`src/rtl/keypad_scanner.sv`:
```
// 4x4 active-low keypad scanner: column scan, row sync, per-frame key resolve,
// frame-level debounce and registered decode for the 24-game FSM.
//
// Debounce states:
//   state      | meaning
//   DB_PENDING | candidate seen fewer than DEBOUNCE_SCANS frames in a row
//   DB_SETTLED | candidate confirmed; stable key equals candidate
module keypad_scanner #(
    parameter int SCAN_DIV       = 1000,
    parameter int DEBOUNCE_SCANS = 4
) (
    input  logic       clk,
    input  logic       rst_n,
    input  logic [3:0] row,
    output logic [3:0] col,
    output logic [3:0] decode,
    output logic       start,
    output logic       restart,
    output logic       key_valid
);

    localparam int         DW       = (SCAN_DIV > 1) ? $clog2(SCAN_DIV) : 1;
    localparam logic [4:0] KEY_NONE = 5'd16;
    localparam logic [3:0] DB_N     = 4'(DEBOUNCE_SCANS);

    typedef enum logic {DB_PENDING, DB_SETTLED} db_state_t;

    // Key id is {row, col}; NONE sits outside the 0..15 range.
    function automatic logic [3:0] key_code(input logic [4:0] id);
        case (id)
            5'd0:    key_code = 4'd1;
            5'd1:    key_code = 4'd2;
            5'd2:    key_code = 4'd3;
            5'd3:    key_code = 4'd10;
            5'd4:    key_code = 4'd4;
            5'd7:    key_code = 4'd11;
            5'd11:   key_code = 4'd12;
            5'd15:   key_code = 4'd13;
            default: key_code = 4'd0;
        endcase
    endfunction

    function automatic logic is_mapped(input logic [4:0] id);
        is_mapped = (key_code(id) != 4'd0) || (id == 5'd12) || (id == 5'd14);
    endfunction

    logic [3:0]    row_s1, row_s2;
    logic [DW-1:0] dwell;
    logic [1:0]    col_idx;
    logic          last_dwell, frame_end;

    logic [3:0]    acc_id;
    logic [1:0]    acc_cnt;
    logic [2:0]    col_cnt, sum_cnt;
    logic [1:0]    col_row, next_cnt;
    logic [3:0]    next_id;
    logic [4:0]    frame_key;

    db_state_t     db_state;
    logic [4:0]    cand, stable;
    logic [3:0]    match;
    logic [3:0]    match_inc;

    assign last_dwell = (dwell == DW'(SCAN_DIV - 1));
    assign frame_end  = last_dwell && (col_idx == 2'd3);
    assign match_inc  = match + 4'd1;

    always_ff @(posedge clk or negedge rst_n) begin
        if (!rst_n) begin
            row_s1 <= 4'hF;
            row_s2 <= 4'hF;
        end else begin
            row_s1 <= row;
            row_s2 <= row_s1;
        end
    end

    always_ff @(posedge clk or negedge rst_n) begin
        if (!rst_n) begin
            dwell   <= '0;
            col_idx <= 2'd0;
            col     <= 4'b1110;
        end else if (last_dwell) begin
            dwell   <= '0;
            col_idx <= col_idx + 2'd1;
            col     <= ~(4'b0001 << (col_idx + 2'd1));
        end else begin
            dwell <= dwell + DW'(1);
        end
    end

    // Fold this column's sample into the running frame result.
    always_comb begin
        col_cnt = 3'd0;
        col_row = 2'd0;
        for (int r = 0; r < 4; r++) begin
            if (!row_s2[r]) begin
                col_cnt = col_cnt + 3'd1;
                col_row = 2'(r);
            end
        end
        sum_cnt   = {1'b0, acc_cnt} + col_cnt;
        next_cnt  = (sum_cnt >= 3'd2) ? 2'd2 : sum_cnt[1:0];
        next_id   = (col_cnt != 3'd0) ? {col_row, col_idx} : acc_id;
        frame_key = ((next_cnt == 2'd1) && is_mapped({1'b0, next_id})) ? {1'b0, next_id} : KEY_NONE;
    end

    always_ff @(posedge clk or negedge rst_n) begin
        if (!rst_n) begin
            acc_id  <= 4'd0;
            acc_cnt <= 2'd0;
        end else if (last_dwell) begin
            if (col_idx == 2'd3) begin
                acc_id  <= 4'd0;
                acc_cnt <= 2'd0;
            end else begin
                acc_id  <= next_id;
                acc_cnt <= next_cnt;
            end
        end
    end

    always_ff @(posedge clk or negedge rst_n) begin
        if (!rst_n) begin
            db_state  <= DB_PENDING;
            cand      <= KEY_NONE;
            stable    <= KEY_NONE;
            match     <= 4'd0;
            decode    <= 4'd0;
            start     <= 1'b0;
            restart   <= 1'b0;
            key_valid <= 1'b0;
        end else begin
            decode    <= key_code(stable);
            start     <= (stable == 5'd12);
            restart   <= (stable == 5'd14);
            key_valid <= is_mapped(stable);
            if (frame_end) begin
                if (frame_key != cand) begin
                    cand  <= frame_key;
                    match <= 4'd1;
                    if (DB_N == 4'd1) begin
                        stable   <= frame_key;
                        db_state <= DB_SETTLED;
                    end else begin
                        db_state <= DB_PENDING;
                    end
                end else if (db_state == DB_PENDING) begin
                    match <= match_inc;
                    if (match_inc == DB_N) begin
                        stable   <= cand;
                        db_state <= DB_SETTLED;
                    end
                end
            end
        end
    end

endmodule
```
`config.mk`:
```
export PLATFORM = ihp-sg13g2
export DESIGN_NAME = keypad_scanner
export DESIGN_NICKNAME = d
export VERILOG_FILES = /design/src/rtl/keypad_scanner.sv
export SDC_FILE = /design/constraint.sdc
export NUM_CORES = 1
export LEC_CHECK = 0
export CAP_MARGIN = 20
export CORE_MARGIN = 17
export CORE_UTILIZATION = 30
export DETAILED_ROUTE_END_ITERATION = 10
export DONT_BUFFER_PORTS = 1
export GPL_TIMING_DRIVEN = 0
export PLACE_DENSITY = 0.55
export SYNTH_ARGS = -nofsm -noshare
export SYNTH_HDL_FRONTEND = slang
export SYNTH_SLANG_ARGS = --single-unit
export TNS_END_PERCENT = 20
```
`constraint.sdc`:
```
create_clock -name clk -period 4.4 [get_ports clk]
set_clock_uncertainty 0.15 [all_clocks]
set_input_delay 1.1 -clock clk [delete_from_list [all_inputs] [get_ports clk]]
set_output_delay 1.1 -clock clk [all_outputs]
set_load 0.02 [all_outputs]
```
`ihp-sg13g2_excerpts/config.mk`:
```
# Some lines of ihp-sg13g2/config.mk
# A value set with ?= is a default, which the design's own settings replace.
export DONT_USE_CELLS += \
sg13g2_lgcp_1 \
sg13g2_sighold \
sg13g2_slgcp_1 \
sg13g2_dfrbp_2
export IO_PLACER_V ?= Metal2
export IO_PLACER_H ?= Metal3
export CORE_MARGIN ?= 17.5
export PLACE_DENSITY ?= 0.65
export MIN_ROUTING_LAYER    ?= Metal2
export MAX_ROUTING_LAYER    ?= Metal5
```
`ihp-sg13g2_excerpts/tech.lef`:
```
# Some lines of ihp-sg13g2/lef/sg13g2_tech.lef
LAYER Metal1
  TYPE ROUTING ;
  DIRECTION HORIZONTAL ;
  PITCH 0.42 ;
  WIDTH 0.16 ;
END Metal1
LAYER Metal2
  TYPE ROUTING ;
  DIRECTION VERTICAL ;
  PITCH 0.48 ;
  WIDTH 0.20 ;
END Metal2
LAYER Metal3
  TYPE ROUTING ;
  DIRECTION HORIZONTAL ;
  PITCH 0.42 ;
  WIDTH 0.20 ;
END Metal3
LAYER Metal4
  TYPE ROUTING ;
  DIRECTION VERTICAL ;
  PITCH 0.48 ;
  WIDTH 0.20 ;
END Metal4
LAYER Metal5
  TYPE ROUTING ;
  DIRECTION HORIZONTAL ;
  PITCH 0.42 ;
  WIDTH 0.20 ;
END Metal5
# Some lines of ihp-sg13g2/lef/sg13g2_stdcell.lef
SITE CoreSite
  CLASS CORE ;
  SIZE 0.48 BY 3.78 ;
END CoreSite
```
`ihp-sg13g2_excerpts/setRC.tcl`:
```
# Some lines of ihp-sg13g2/setRC.tcl
# kohm/um and pF/um, for estimates until the routed wires are extracted.
set_layer_rc -layer Metal2 -resistance 2.53519E-03 -capacitance 1.69121E-04
set_layer_rc -layer Metal3 -resistance 1.54329E-03 -capacitance 1.82832E-04
set_layer_rc -layer Metal4 -resistance 6.31424E-04 -capacitance 1.66454E-04
set_layer_rc -layer Metal5 -resistance 6.84051E-04 -capacitance 8.57431E-05
set_wire_rc -signal -resistance 2.07259E-03 -capacitance 1.73072E-04
set_wire_rc -clock -resistance 2.48603E-03 -capacitance 1.44812E-04
```
`ihp-sg13g2_excerpts/cells.lib`:
```
/* Excerpt of the cell library that the flow read, with its values unchanged. Cells: for some kinds
   of gate, the type with the most instances after synthesis of run 1. Some cells of the worst setup
   path after layout of run 1 are included. Some of that path's arcs have their delay table, with
   only the index points near the path's slews and loads. Of an arc's conditions, only those that
   set its delay on the path are kept. Other cells, attributes and tables are omitted. */
/* ihp-sg13g2/lib/sg13g2_stdcell_typ_1p20V_25C.lib */
library (sg13g2_stdcell_typ_1p20V_25C) {
  delay_model : table_lookup;
  capacitive_load_unit (1,pf);
  leakage_power_unit : "1pW";
  time_unit : "1ns";
  voltage_unit : "1V";
  nom_temperature : 25;
  nom_voltage : 1.2;
  operating_conditions (sg13g2_stdcell_typ_1p20V_25C) {
    process : 1;
    temperature : 25;
    voltage : 1.2;
  }
  lu_table_template (TIMING_DELAY_7x7ds1) {
    variable_1 : input_net_transition;
    variable_2 : total_output_net_capacitance;
  }
  cell (sg13g2_a221oi_1) {
    area : 14.5152;
    pin (Y) {
      direction : "output";
      function : "!((A1*A2)+(B1*B2)+C1)";
      max_capacitance : 0.3;
      timing () {
        related_pin : "B1";
        timing_sense : negative_unate;
        timing_type : combinational;
        when : "(A1 * !A2 * B2 * !C1)";
        cell_fall (TIMING_DELAY_7x7ds1) {
          index_1 ("0.0186, 0.0966, 0.174");
          index_2 ("0.001, 0.0234, 0.039");
          values ( \
            "0.0456987, 0.140543, 0.204977", \
            "0.0772352, 0.182867, 0.247744", \
            "0.0973099, 0.22022, 0.288454" \
          );
        }
      }
    }
    pin (A1) {
      direction : "input";
      capacitance : 0.00296655;
      rise_capacitance : 0.00294125;
      fall_capacitance : 0.00299185;
    }
    pin (A2) {
      direction : "input";
      capacitance : 0.00300247;
      rise_capacitance : 0.00305076;
      fall_capacitance : 0.00295419;
    }
    pin (B1) {
      direction : "input";
      capacitance : 0.00292453;
      rise_capacitance : 0.00291621;
      fall_capacitance : 0.00293285;
    }
    pin (B2) {
      direction : "input";
      capacitance : 0.00302059;
      rise_capacitance : 0.00308525;
      fall_capacitance : 0.00295594;
    }
    pin (C1) {
      direction : "input";
      capacitance : 0.0028559;
      rise_capacitance : 0.00293337;
      fall_capacitance : 0.00277843;
    }
  }
  cell (sg13g2_and3_1) {
    area : 12.7008;
    pin (X) {
      direction : "output";
      function : "(A*B*C)";
      max_capacitance : 0.3;
      timing () {
        related_pin : "A";
        timing_sense : positive_unate;
        timing_type : combinational;
        cell_rise (TIMING_DELAY_7x7ds1) {
          index_1 ("0.3294, 0.6408, 1.263");
          index_2 ("0.001, 0.0234");
          values ( \
            "0.178454, 0.258423", \
            "0.226037, 0.313478", \
            "0.290366, 0.391842" \
          );
        }
      }
    }
    pin (A) {
      direction : "input";
      capacitance : 0.00253572;
      rise_capacitance : 0.0025286;
      fall_capacitance : 0.00254283;
    }
    pin (B) {
      direction : "input";
      capacitance : 0.00251441;
      rise_capacitance : 0.00255653;
      fall_capacitance : 0.00247229;
    }
    pin (C) {
      direction : "input";
      capacitance : 0.00252248;
      rise_capacitance : 0.00257661;
      fall_capacitance : 0.00246835;
    }
  }
  cell (sg13g2_buf_16) {
    area : 45.36;
    pin (X) {
      direction : "output";
      function : "A";
      max_capacitance : 4.8;
      timing () {
        related_pin : "A";
        timing_sense : positive_unate;
        timing_type : combinational;
        cell_fall (TIMING_DELAY_7x7ds1) {
          index_1 ("0.0186, 0.0966, 0.174");
          index_2 ("0.001, 0.3744");
          values ( \
            "0.0631229, 0.12956", \
            "0.100157, 0.167888", \
            "0.124746, 0.194519" \
          );
        }
      }
    }
    pin (A) {
      direction : "input";
      capacitance : 0.0170499;
      rise_capacitance : 0.0173358;
      fall_capacitance : 0.016764;
    }
  }
  cell (sg13g2_dfrbpq_1) {
    area : 48.9888;
    cell_leakage_power : 510.516;
    pin (Q) {
      direction : "output";
      function : "IQ";
      max_capacitance : 0.3;
    }
    pin (CLK) {
      direction : "input";
      capacitance : 0.00276968;
      rise_capacitance : 0.00296935;
      fall_capacitance : 0.00253673;
    }
    pin (D) {
      direction : "input";
      capacitance : 0.00141962;
      rise_capacitance : 0.00140953;
      fall_capacitance : 0.00142972;
    }
    pin (RESET_B) {
      direction : "input";
      capacitance : 0.00508666;
      rise_capacitance : 0.00509659;
      fall_capacitance : 0.00507838;
    }
    ff (IQ,IQN) {
      clear : "RESET_B'";
      clocked_on : "CLK";
      next_state : "D";
    }
  }
  cell (sg13g2_inv_1) {
    area : 5.4432;
    cell_leakage_power : 63.0032;
    pin (Y) {
      direction : "output";
      function : "!(A)";
      max_capacitance : 0.3;
    }
    pin (A) {
      direction : "input";
      capacitance : 0.00286745;
      rise_capacitance : 0.0029192;
      fall_capacitance : 0.00281571;
    }
  }
  cell (sg13g2_mux2_1) {
    area : 18.144;
    pin (X) {
      direction : "output";
      function : "(!S*A0)+(S*A1)";
      max_capacitance : 0.3;
      timing () {
        related_pin : "S";
        timing_sense : negative_unate;
        timing_type : combinational;
        when : "(A0 * !A1)";
        cell_rise (TIMING_DELAY_7x7ds1) {
          index_1 ("0.0186, 0.0966, 0.174");
          index_2 ("0.001, 0.0234");
          values ( \
            "0.115562, 0.184804", \
            "0.148863, 0.218209", \
            "0.169573, 0.238893" \
          );
        }
      }
    }
    pin (A0) {
      direction : "input";
      capacitance : 0.00278055;
      rise_capacitance : 0.00282301;
      fall_capacitance : 0.00273808;
    }
    pin (A1) {
      direction : "input";
      capacitance : 0.00288461;
      rise_capacitance : 0.0029269;
      fall_capacitance : 0.00284232;
    }
    pin (S) {
      direction : "input";
      capacitance : 0.00505031;
      rise_capacitance : 0.00509659;
      fall_capacitance : 0.00500403;
    }
  }
  cell (sg13g2_nand3b_1) {
    area : 12.7008;
    pin (Y) {
      direction : "output";
      function : "!(!A_N*B*C)";
      max_capacitance : 0.3;
      timing () {
        related_pin : "A_N";
        timing_sense : positive_unate;
        timing_type : combinational;
        cell_fall (TIMING_DELAY_7x7ds1) {
          index_1 ("0.0966, 0.174");
          index_2 ("0.001, 0.0234");
          values ( \
            "0.107709, 0.245637", \
            "0.127132, 0.265134" \
          );
        }
      }
    }
    pin (A_N) {
      direction : "input";
      capacitance : 0.00222256;
      rise_capacitance : 0.00225252;
      fall_capacitance : 0.00219259;
    }
    pin (B) {
      direction : "input";
      capacitance : 0.00297309;
      rise_capacitance : 0.00307879;
      fall_capacitance : 0.00286738;
    }
    pin (C) {
      direction : "input";
      capacitance : 0.00298984;
      rise_capacitance : 0.00311115;
      fall_capacitance : 0.00286853;
    }
  }
  cell (sg13g2_o21ai_1) {
    area : 9.072;
    cell_leakage_power : 126.64;
    pin (Y) {
      direction : "output";
      function : "!((A1+A2)*B1)";
      max_capacitance : 0.3;
    }
    pin (A1) {
      direction : "input";
      capacitance : 0.00337155;
      rise_capacitance : 0.00346418;
      fall_capacitance : 0.00327892;
    }
    pin (A2) {
      direction : "input";
      capacitance : 0.0033406;
      rise_capacitance : 0.00352754;
      fall_capacitance : 0.00315366;
    }
    pin (B1) {
      direction : "input";
      capacitance : 0.00320963;
      rise_capacitance : 0.00329962;
      fall_capacitance : 0.00311964;
    }
  }
  cell (sg13g2_xnor2_1) {
    area : 14.5152;
    pin (Y) {
      direction : "output";
      function : "!(A^B)";
      max_capacitance : 0.3;
      timing () {
        related_pin : "B";
        timing_sense : positive_unate;
        timing_type : combinational;
        when : "A";
        cell_rise (TIMING_DELAY_7x7ds1) {
          index_1 ("0.174, 0.3294, 0.6408");
          index_2 ("0.001, 0.0234");
          values ( \
            "0.121679, 0.190904", \
            "0.151833, 0.223555", \
            "0.193827, 0.272249" \
          );
        }
      }
    }
    pin (A) {
      direction : "input";
      capacitance : 0.00562179;
      rise_capacitance : 0.00565498;
      fall_capacitance : 0.0055886;
    }
    pin (B) {
      direction : "input";
      capacitance : 0.00508831;
      rise_capacitance : 0.00510961;
      fall_capacitance : 0.00506701;
    }
  }
}
```
Word level (Yosys, flattened, before mapping)
Memory sizes are Yosys's and may differ from the RTL's.
Cells that the tools add are included.
Widths: inputs -> output; s select.
{ "totals": {"ff_bits": 52, "romBits": 192, "input_bits": 6, "out_inout_bits": 11, "word_cells": 72, "n_memories": 3} }
{ "mem_list": {"columns": ["memory", "depth", "word_bits", "read_ports", "rd_ports_with_merged_regs", "write_ports", "line_no", "text"], "rows": [
  ["(no name shown)", 16, 4, 1, 0, 0, "30", "case (id)"],
  ["(no name shown)", 16, 4, 1, 0, 0, "30", null],
  ["(no name shown)", 16, 4, 1, 0, 0, "30", null]
]} }
{ "op_classes": {"n_addsub": 7, "order_cmp": 1, "eq_ne": 10, "shift": 1, "n_mux": 20, "bitwise_logic": 3, "n_reduce_logical": 12} }
{ "ops": {"columns": ["operator", "count"], "rows": [
  ["$mux 4", 6],
  ["$add 10x1->10 const B", 1],
  ["$eq 10x10->1 const B", 1],
  ["$eq 5x4->1 const B", 2],
  ["$mux 10", 1],
  ["$add 3x1->3 const B", 3],
  ["$mux 3", 3],
  ["$eq 4x4->1 const B", 2],
  ["$mux 2", 4],
  ["$reduce_bool 4->1", 2],
  ["$mux 1", 5],
  ["$mux 5", 1],
  ["$ne 5x5->1", 1],
  ["$add 4x1->4 const B", 1],
  ["$eq 4x3->1 const B", 1],
  ["$logic_or 1x1->1", 4],
  ["$not 4->4", 1],
  ["$reduce_and 2->1", 2],
  ["$reduce_and 4->1", 1],
  ["$shl 1x2->4 const A", 1],
  ["$add 2x3->3", 1],
  ["$ge 3x2->1 const B", 1],
  ["$reduce_bool 3->1", 1],
  ["$add 2x1->2 const B", 1],
  ["5 further kinds", 7]
]} }

Logic depth before layout (Yosys ltp)
Gate-level depths: netlist of run 1.
An unclocked memory read counts as a cell.
{ "depth": {"ltp_word": 18, "depth_mapped": 12, "mapped_depth_nobuf": 8} }

Worst setup path after synthesis of run 1
No wires, ideal clock.
{ "synth_timing": {"path_type": "register to register", "start": "register row_s2[3]", "end": "register stable[1]", "arrival_ps": 1704, "required_time_ps": 4131, "slack_ps": 2428, "stages_incl_launch_ff": 12, "n_path_buf": 3, "synth_period_minus_slack_ps": 1972, "path_cell_list": "dfrbpq_1 > buf_16 > nor4_2 > and3_1 > a221oi_1 > a221oi_1 > xnor2_1 > nand4_1 > buf_4 > nand3b_1 > buf_4 > mux2_1"} }
{ "synth_between": {"elab_chain_cells": 12} }
{ "synth_lines": {"columns": ["item", "line_no", "text"], "rows": [
  ["from (decl)", "47", "logic [3:0] row_s1, row_s2;"],
  ["from (signal assigned)", "74", "row_s2 <= row_s1;"],
  ["$mux 3", "97", "if (!row_s2[r]) begin"],
  ["$reduce_bool 3->1", "104", "next_id = (col_cnt != 3'd0) ? {col_row, col_idx} : acc_id;"],
  ["$mux 4", "104", null],
  ["$mem_v2 16x4", null, null],
  ["$reduce_bool 4->1", "44", "is_mapped = (key_code(id) != 4'd0) || (id == 5'd12) || (id == 5'd14);"],
  ["$logic_or 1x1->1 (2 in a row)", "44", null],
  ["$logic_and 1x1->1", "105", "frame_key = ((next_cnt == 2'd1) && is_mapped({1'b0, next_id})) ? {1'b0, next_id} : KEY_NONE;"],
  ["$mux 5 (*)", "105", null],
  ["$ne 5x5->1 (*)", "139", "if (frame_key != cand) begin"],
  ["$not 1->1 (no source line) (*)", null, null],
  ["$reduce_and 4->1 (no source line) (*)", null, null],
  ["to (signal assigned)", "143", "stable <= frame_key;"],
  ["to (signal assigned)", "151", "stable <= cand;"],
  ["to (decl)", "60", "logic [4:0] cand, stable;"]
]} }
Every way passes the cells marked *; elsewhere a longest branch is shown, timed or not.
A chain may end at the register's enable or synchronous reset.

Worst setup path after layout of run 1
{ "layout_timing": {"start": "register row_s2[3]", "end": "register stable[4]"} }
Same word-level chain as after synthesis.

The excerpt's cells in the synthesized netlist of run 1
{ "synth_cell_usage": {"columns": ["lib_cell", "count", "total_area_um2"], "rows": [
  ["dfrbpq_1", 52, 2547.4],
  ["inv_1", 21, 114.3],
  ["o21ai_1", 20, 181.4],
  ["xnor2_1", 10, 145.2],
  ["mux2_1", 9, 163.3],
  ["a221oi_1", 6, 87.1],
  ["and3_1", 4, 50.8],
  ["nand3b_1", 3, 38.1],
  ["buf_16", 1, 45.4],
  ["other types (27)", 141, 1433.3],
  ["all cells", 267, 4806.2]
]} }

Slew, load and delay along the final worst setup path of run 1
Loads are pin plus wire capacitance. Wire resistance can move a delay away from a plain table lookup.
{ "layout_path_start": {"path_type": "register to register", "launch_clock_arrival_ns": 0.2364} }
{ "layout_path_arcs": {"columns": ["lib_cell", "arc", "edges", "input_wire_delay_ns", "input_slew_ns", "fanout", "load_pF", "cell_delay_ns", "t_out_ns"], "rows": [
  ["dfrbpq_1", "CLK->Q", "rise->fall", 0.0000, 0.0525, 2, 0.0218, 0.2214, 0.4579],
  ["buf_16", "A->X", "fall->fall", 0.0002, 0.0744, 3, 0.0128, 0.0918, 0.5498],
  ["buf_1", "A->X", "fall->fall", 0.0002, 0.0204, 8, 0.0364, 0.1375, 0.6875],
  ["nor4_2", "A->Y", "fall->rise", 0.0003, 0.1176, 8, 0.0377, 0.3622, 1.0499],
  ["and3_1", "A->X", "rise->rise", 0.0004, 0.3633, 1, 0.0044, 0.1957, 1.2460],
  ["a221oi_1", "B1->Y", "rise->fall", 0.0000, 0.0466, 4, 0.0174, 0.1293, 1.3753],
  ["a221oi_1", "B2->Y", "fall->rise", 0.0002, 0.1457, 2, 0.0166, 0.2927, 1.6682],
  ["xnor2_1", "B->Y", "rise->rise", 0.0004, 0.2682, 1, 0.0048, 0.1519, 1.8205],
  ["nand4_1", "D->Y", "rise->fall", 0.0000, 0.1069, 1, 0.0041, 0.1361, 1.9566],
  ["buf_4", "A->X", "fall->fall", 0.0000, 0.0914, 3, 0.0162, 0.1080, 2.0646],
  ["buf_1", "A->X", "fall->fall", 0.0002, 0.0291, 8, 0.0365, 0.1416, 2.2064],
  ["nand3b_1", "A_N->Y", "fall->fall", 0.0002, 0.1181, 1, 0.0068, 0.1490, 2.3555],
  ["buf_4", "A->X", "fall->fall", 0.0001, 0.0848, 5, 0.0323, 0.1160, 2.4716],
  ["mux2_1", "S->X", "fall->rise", 0.0005, 0.0396, 1, 0.0019, 0.1274, 2.5994]
]} }
{ "layout_capture": {"arrival_ns": 2.5994, "required_time_ns": 4.3662, "slack_ns": 1.7668} }

==> results of run 1 <==
==> path summary, 6_finish.rpt <==
| check | to | slack, ns | cells after the start | from |
|---|---|---|---|---|
| setup / recovery | stable[4] | 1.77 | 13 | row_s2[3] |
| hold / removal | row_s2[1] | 0.04 | 0 | row_s1[1] |
| setup reg to reg | stable[4] | 1.77 | 13 | row_s2[3] |
| hold reg to reg | row_s2[1] | 0.04 | 0 | row_s1[1] |
| max in group asynchronous | stable[4] | 3.23 | 0 | rst_n |
| min in group asynchronous | dwell[4] | 0.81 | 0 | rst_n |
==> sequential cells by signal, summed over array words and instances (netlist names), 4 cells and up <==
| name | flops |
|---|---|
| row_s2 | 4 |
| dwell | 10 |
| stable | 5 |
| match | 4 |
| acc_id | 4 |
| row_s1 | 4 |
| cand | 5 |
| decode | 4 |
| col | 4 |
==> layer usage <==
layer / GRT usage [%] / up-vias
Metal1: - / 1001
Metal2: 9.40 / 846
Metal3: 6.56 / 11
Metal4: 0 / 0
Metal5: 0 / -
==> cells in the final DEF, fill, tap and decap left out <==
cell type  count
nor2_1        20
dfrbpq_1      52
or2_2          1
or3_2          1
nand2b_1      12
and2_1         6
o21ai_1       20
or4_1          1
buf_16         1
buf_8          3
a21oi_1       15
buf_1         11
and3_1         4
or2_1          3
mux2_2         2
nand2_2        1
mux2_1         9
xnor2_1       10
nor2b_1        9
nor4_1         8
or3_1          2
xor2_1         3
nand3b_1       3
a21o_1        10
nor3_1         9
nand4_1        1
or4_2          1
a22oi_1        3
nand3_1        5
inv_1         25
buf_4         13
a221oi_1       6
nor4_2         1
nand2_1       13
and4_2         1
and4_1         2
==> cell type report <==
cell class / instances / area share [%]
Buffer: 12 / 4.06
Clock buffer: 9 / 2.61
Clock inverter: 4 / 0.435
Inverter: 21 / 2.28
Multi-Input combinational cell: 182 / 38.8
Sequential cell: 52 / 50.9
Timing Repair Buffer: 7 / 1.01
==> power by group <==
group / internal (uW) / switching (uW)
clock network: 78.3 / 107
logic: 12.5 / 13.2
registers: 634 / 0.944
==> worst max-delay path, delay by kind of cell, from the launching register on <==
| family | cells | cell delay (ns) |
|---|---|---|
| and+or+nand+nor | 4 | 0.85 |
| xor gates and xnor gates | 1 | 0.15 |
| muxes | 1 | 0.13 |
| buffers and inverters | 5 | 0.60 |
| AOI/OAI and AO/OA | 2 | 0.42 |
| DFF | 1 | 0.22 |
==> synthesized netlist by cell type (6+ instances only) <==
cell	number	area share [%]
a221oi_1	6	1.8
nand2b_1	12	2.3
nor2_1	20	3.0
dfrbpq_1	52	53
nor4_1	8	1.8
a21oi_1	15	2.8
and2_1	6	1.1
xnor2_1	10	3.0
o21ai_1	20	3.8
mux2_1	9	3.4
inv_1	21	2.4
nor2b_1	9	1.7
a21o_1	10	2.6
nand2_1	13	2.0
nor3_1	9	1.7
==> stage by stage <==
step                hold WS (ns)  util [%]
floorplan                 0.0336         -
global placement          0.0348      31.5
detailed placement        0.0342      31.8
CTS                       0.0382      32.8
global route              0.0487      32.8
finish                    0.0366      32.8
==> cells by family (layout without fill, tap and decap cells) <==
kind of cell    after synthesis  in the layout
compound gates               54             54
xor+xnor                     13             13
buf+inv                      33             53
flops                        52             52
mux                          11             11
simple gates                104            104
==> impl_metrics.py, run 1 <==
metrics = {
    "sta": {
        "finalMaxSlewViolations": 0,
        "worst_slack_ns": 1.77,
        "fin_tns_setup_ns": 0,
        "relSlewSlack_pct": 78.8,
        "final-setup-viol-count": 0,
        "min_period_over_period_pct": 59.8,
        "finalCriticalPeriod_ns": 2.63,
        "rsz0062_at_grt": "false",
        "report.final.hold_viol_count": 0,
        "tightest_slew_ns": 0.532,
        "drv_fanout": 0,
        "timing.fmax_mhz": 380,
    },
    "die": {
        "dieArea_sq_um": 25800,
        "core_sq_um": 15300,
        "num_rows": 32,
        "die_x_um": 161,
        "start_util_pct": 31.5,
        "fp.dieH_um": 161,
        "nWellTaps": 0,
        "pin_count": 17,
    },
    "cts": {
        "clockBufferDepth": 2,
        "cts_setup_buffers": 0,
        "path_clk_slew_ns": 0.05,
        "clock_latency_ns": 0.24,
        "postCtsHoldBufs": 0,
        "clockRootBuffer": "buf_4",
        "postCtsResizedCells": 0,
        "cts.sinks": 52,
        "cts_buffers": 9,
        "cts_tree": "built",
        "cts_max_level": 3,
    },
    "synthesis": {
        "synth_comb_area_leader": "simple AND/OR/NAND/NOR gates",
        "synthSimpleGateAreaFrac_pct": 20.5,
        "synth_mux_area_share_pct": 4.23,
        "ys_ff_latch": 52,
        "synth_nets": 273,
        "syn_area_per_cell_sq_um": 18.0,
        "yosysUniqueCellTypes": 36,
        "netlist_area_sq_um": 4810,
        "synthXorXnorAreaFrac_pct": 3.93,
        "yosysWarnings": 1,
        "synth_seq_area_share_pct": 53.0,
        "syn_inst": 267,
        "synth_compound_area_share_pct": 11.7,
        "synthFlopType": "dfrbpq_1",
    },
    "global_routing": {
        "grt_start_max_net_pins": 53,
        "grt_pass1_vias": 1956,
        "antenna_found_initial": 0,
        "grt.overflow.total": 0,
        "grt_pass1_wl_um": 11800,
        "grt_use_total_pct": 3.91,
    },
    "routing": {
        "avgViaCountPerCell": 6.47,
        "drc_errors": 0,
        "wl_per_cell_um": 24.3,
        "routed.top_layer": "Metal4",
        "drt-initial-drc-count": 88,
        "metal3_length_um": 3360,
        "wirelength_um": 6990,
        "route.metal4.wl_um": 49,
        "drt_first_pass_iters": 4,
        "vias": 1858,
        "ant_nets": 0,
        "wl_metal2_um": 3570,
    },
    "power": {
        "p_leak_uw": 0.661,
        "power_density_nw_per_um2": 169,
        "ir_drop_mv": 1.96,
        "power_uw": 846,
    },
    "place": {
        "place.gp.congestion": 0.466,
        "port_buffers": 0,
        "placedCellCount": 274,
        "hpwlAfterDp_um": 4870,
        "place_area_sq_um": 4860,
        "place_ws_ns": 1.82,
    },
    "setup_path": {
        "endpoint_kind": "flip-flop",
        "cpPeakStageDelay_ns": 0.36,
        "crit_path_start_kind": "flip-flop",
        "cp.arrival_ns": 2.60,
        "criticalPathCategory": "reg2reg",
        "cp.required_ns": 4.37,
        "cp_slowest_cell": "nor4_2",
        "cp_max_fo": 8,
        "path_cells": "buf_16 > buf_1 > nor4_2 > and3_1 > a221oi_1 > a221oi_1 > xnor2_1 > nand4_1 > buf_4 > buf_1 > nand3b_1 > buf_4 > mux2_1",
    },
    "flow_run": {
        "maxCapViolations": 0,
    },
    "cells_and_area": {
        "nNetsFinal": 291,
        "post_route_cells_drive_above_1_share_pct": 8.71,
        "final-seq-area_sq_um": 2550,
        "stdcell_count": 287,
        "n_fill_cell": 992,
        "multi_input_area_sq_um": 1940,
        "diodes": 0,
        "fin_area_sq_um": 5010,
        "synthToLayoutAreaGrowth_pct": 4.23,
    },
    "hold_path": {
        "hp-class": "reg2reg",
    },
    "outcome": {
        "outcome": "completed",
    },
}
No activity file was read; power rests on OpenSTA's default activity.
==> inputs of run 2 (changes only) <==
==> constraint.sdc (replaced) <==
create_clock -name clk -period 2.7 [get_ports clk]
set_clock_uncertainty 0.15 [all_clocks]
set_input_delay 0.675 -clock clk [delete_from_list [all_inputs] [get_ports clk]]
set_output_delay 0.675 -clock clk [all_outputs]
set_load 0.02 [all_outputs]
==> impl_metrics.py, run 2 (synthesized netlist as in run 1, its figures left out) <==
metrics = {
    "routing": {
        "metal3_length_um": 3310,
        "wl_per_cell_um": 24.0,
        "drc_errors": 0,
        "vias": 1869,
        "wirelength_um": 6980,
        "drt-initial-drc-count": 79,
        "wl_metal2_um": 3590,
        "route.metal4.wl_um": 73,
        "avgViaCountPerCell": 6.42,
        "drt_first_pass_iters": 4,
        "ant_nets": 0,
    },
    "setup_path": {
        "cp_max_fo": 8,
        "r2r_setup_slack_ns": 0.25,
        "cpPeakStageDelay_ns": 0.28,
        "crit_path_start_kind": "flip-flop",
        "cp_slowest_cell": "a221oi_1",
        "endpoint_kind": "flip-flop",
        "startpoint": "row_s2[3]",
        "cp.arrival_ns": 2.42,
        "r2r_cells": 13,
        "r2r_start": "row_s2[3]",
        "cp.required_ns": 2.67,
        "reg2reg_to": "stable[4]",
        "criticalPathCategory": "reg2reg",
        "path_cells": "buf_16 > buf_1 > nor2_1 > a21oi_1 > nand3_1 > a221oi_1 > xnor2_1 > nand4_1 > buf_4 > buf_1 > nand3b_1 > buf_4 > mux2_1",
    },
    "global_routing": {
        "grt_start_max_net_pins": 53,
        "grt_pass1_vias": 1956,
        "grt_pass1_wl_um": 11800,
        "antenna_found_initial": 0,
        "grt.overflow.total": 0,
        "grt_use_total_pct": 3.91,
    },
    "sta": {
        "drv_fanout": 0,
        "rsz0062_at_grt": "false",
        "min_period_over_period_pct": 90.9,
        "worst_slack_ns": 0.246,
        "fin_tns_setup_ns": 0,
        "relSlewSlack_pct": 81.6,
        "final-setup-viol-count": 0,
        "finalCriticalPeriod_ns": 2.45,
        "timing.fmax_mhz": 408,
        "report.final.hold_viol_count": 0,
        "tightest_slew_ns": 0.461,
        "finalMaxSlewViolations": 0,
    },
    "cells_and_area": {
        "nNetsFinal": 295,
        "top_regs": "dwell x10, cand x5, stable x5",
        "synthToLayoutAreaGrowth_pct": 5.10,
        "largest_reg_flops": 10,
        "top_register": "dwell",
        "n_fill_cell": 992,
        "diodes": 0,
        "fin_area_sq_um": 5050,
        "post_route_cells_drive_above_1_share_pct": 9.28,
        "final_common_cell": "dfrbpq_1",
        "layout_common_cells": "52 x dfrbpq_1, 25 x inv_1, 20 x nor2_1, 20 x o21ai_1, 15 x a21oi_1",
    },
    "cts": {
        "clock_latency_ns": 0.24,
        "clockRootBuffer": "buf_4",
        "cts_max_level": 3,
        "cts_buffers": 9,
        "clockBufferDepth": 2,
        "cts.sinks": 52,
        "cts_tree": "built",
        "path_clk_slew_ns": 0.06,
        "postCtsHoldBufs": 0,
    },
    "place": {
        "port_buffers": 0,
        "place_area_sq_um": 4860,
        "hpwlAfterDp_um": 4870,
        "place.gp.congestion": 0.466,
        "place_ws_ns": 0.123,
    },
    "hold_path": {
        "hold_end": "row_s2[1]",
        "worstHoldPathCells": 0,
        "hp-class": "reg2reg",
        "min_from": "row_s1[1]",
    },
    "power": {
        "power_density_nw_per_um2": 273,
        "power_uw": 1380,
        "p_leak_uw": 0.658,
        "ir_drop_mv": 3.21,
    },
    "die": {
        "fp.dieH_um": 161,
        "die_x_um": 161,
        "core_sq_um": 15300,
        "dieArea_sq_um": 25800,
        "pin_count": 17,
        "nWellTaps": 0,
        "num_rows": 32,
        "start_util_pct": 31.5,
    },
    "outcome": {
        "outcome": "completed",
    },
    "flow_run": {
        "maxCapViolations": 0,
    },
}
[run 2: how the worst max path moves through the flow]
stage,endpoint,slack (ns),cells past startpoint
2_1_floorplan,stable[1],0.73,11
3_3_place_gp,stable[1],0.47,11
3_5_place_dp,stable[4],0.12,13
4_1_cts,stable[4],0.09,13
5_1_grt,stable[4],0.02,13
6_report,stable[4],0.25,13
[run 2: cell type report]
cell class | count | area (sq um) | share of cell area, %
Clock buffer | 9 | 131 | 2.59
Inverter | 21 | 114 | 2.26
Timing Repair Buffer | 11 | 81.6 | 1.62
Buffer | 12 | 203 | 4.02
Multi-Input combinational cell | 182 | 1950 | 38.6
Clock inverter | 4 | 21.8 | 0.431
Sequential cell | 52 | 2550 | 50.4
[run 2: repair_timing]
| action | CTS | global route |
|---|---|---|
| setup endpoints to repair | 0 | 8 |
| setup buffers | 0 | 4 |
| gates resized for setup | 0 | 1 |
[run 2: worst max-delay path, delay by kind of cell (launching register included)]
kind | cells | cell delay, ns
compound gates | 2 | 0.47
xor+xnor | 1 | 0.15
mux | 1 | 0.13
buf+inv | 5 | 0.62
flops | 1 | 0.24
simple gates | 4 | 0.58
[run 2: layer usage]
metal	part of all wire (%)	GRT usage, %	up-vias
Metal5	0	0	-
Metal4	1.0	0	0
Metal3	47	6.56	18
Metal2	51	9.40	842
Metal1	-	-	1009
[run 2: metrics by stage]
stage,cells,util (%),hold WS [ns]
after CTS,287,32.8,0.0382
after floorplan,267,-,0.0336
after global routing,291,33.1,0.0487
after detailed placement,274,31.8,0.0342
final,291,33.1,0.0369
after global placement,267,31.5,0.0348
[run 2: report_power, final]
part           internal [uW]  switching, uW  total, uW
Clock                    128            173        301
Combinational           21.0           21.9       42.9
Sequential              1030           1.54       1030
Total                   1180            196       1380
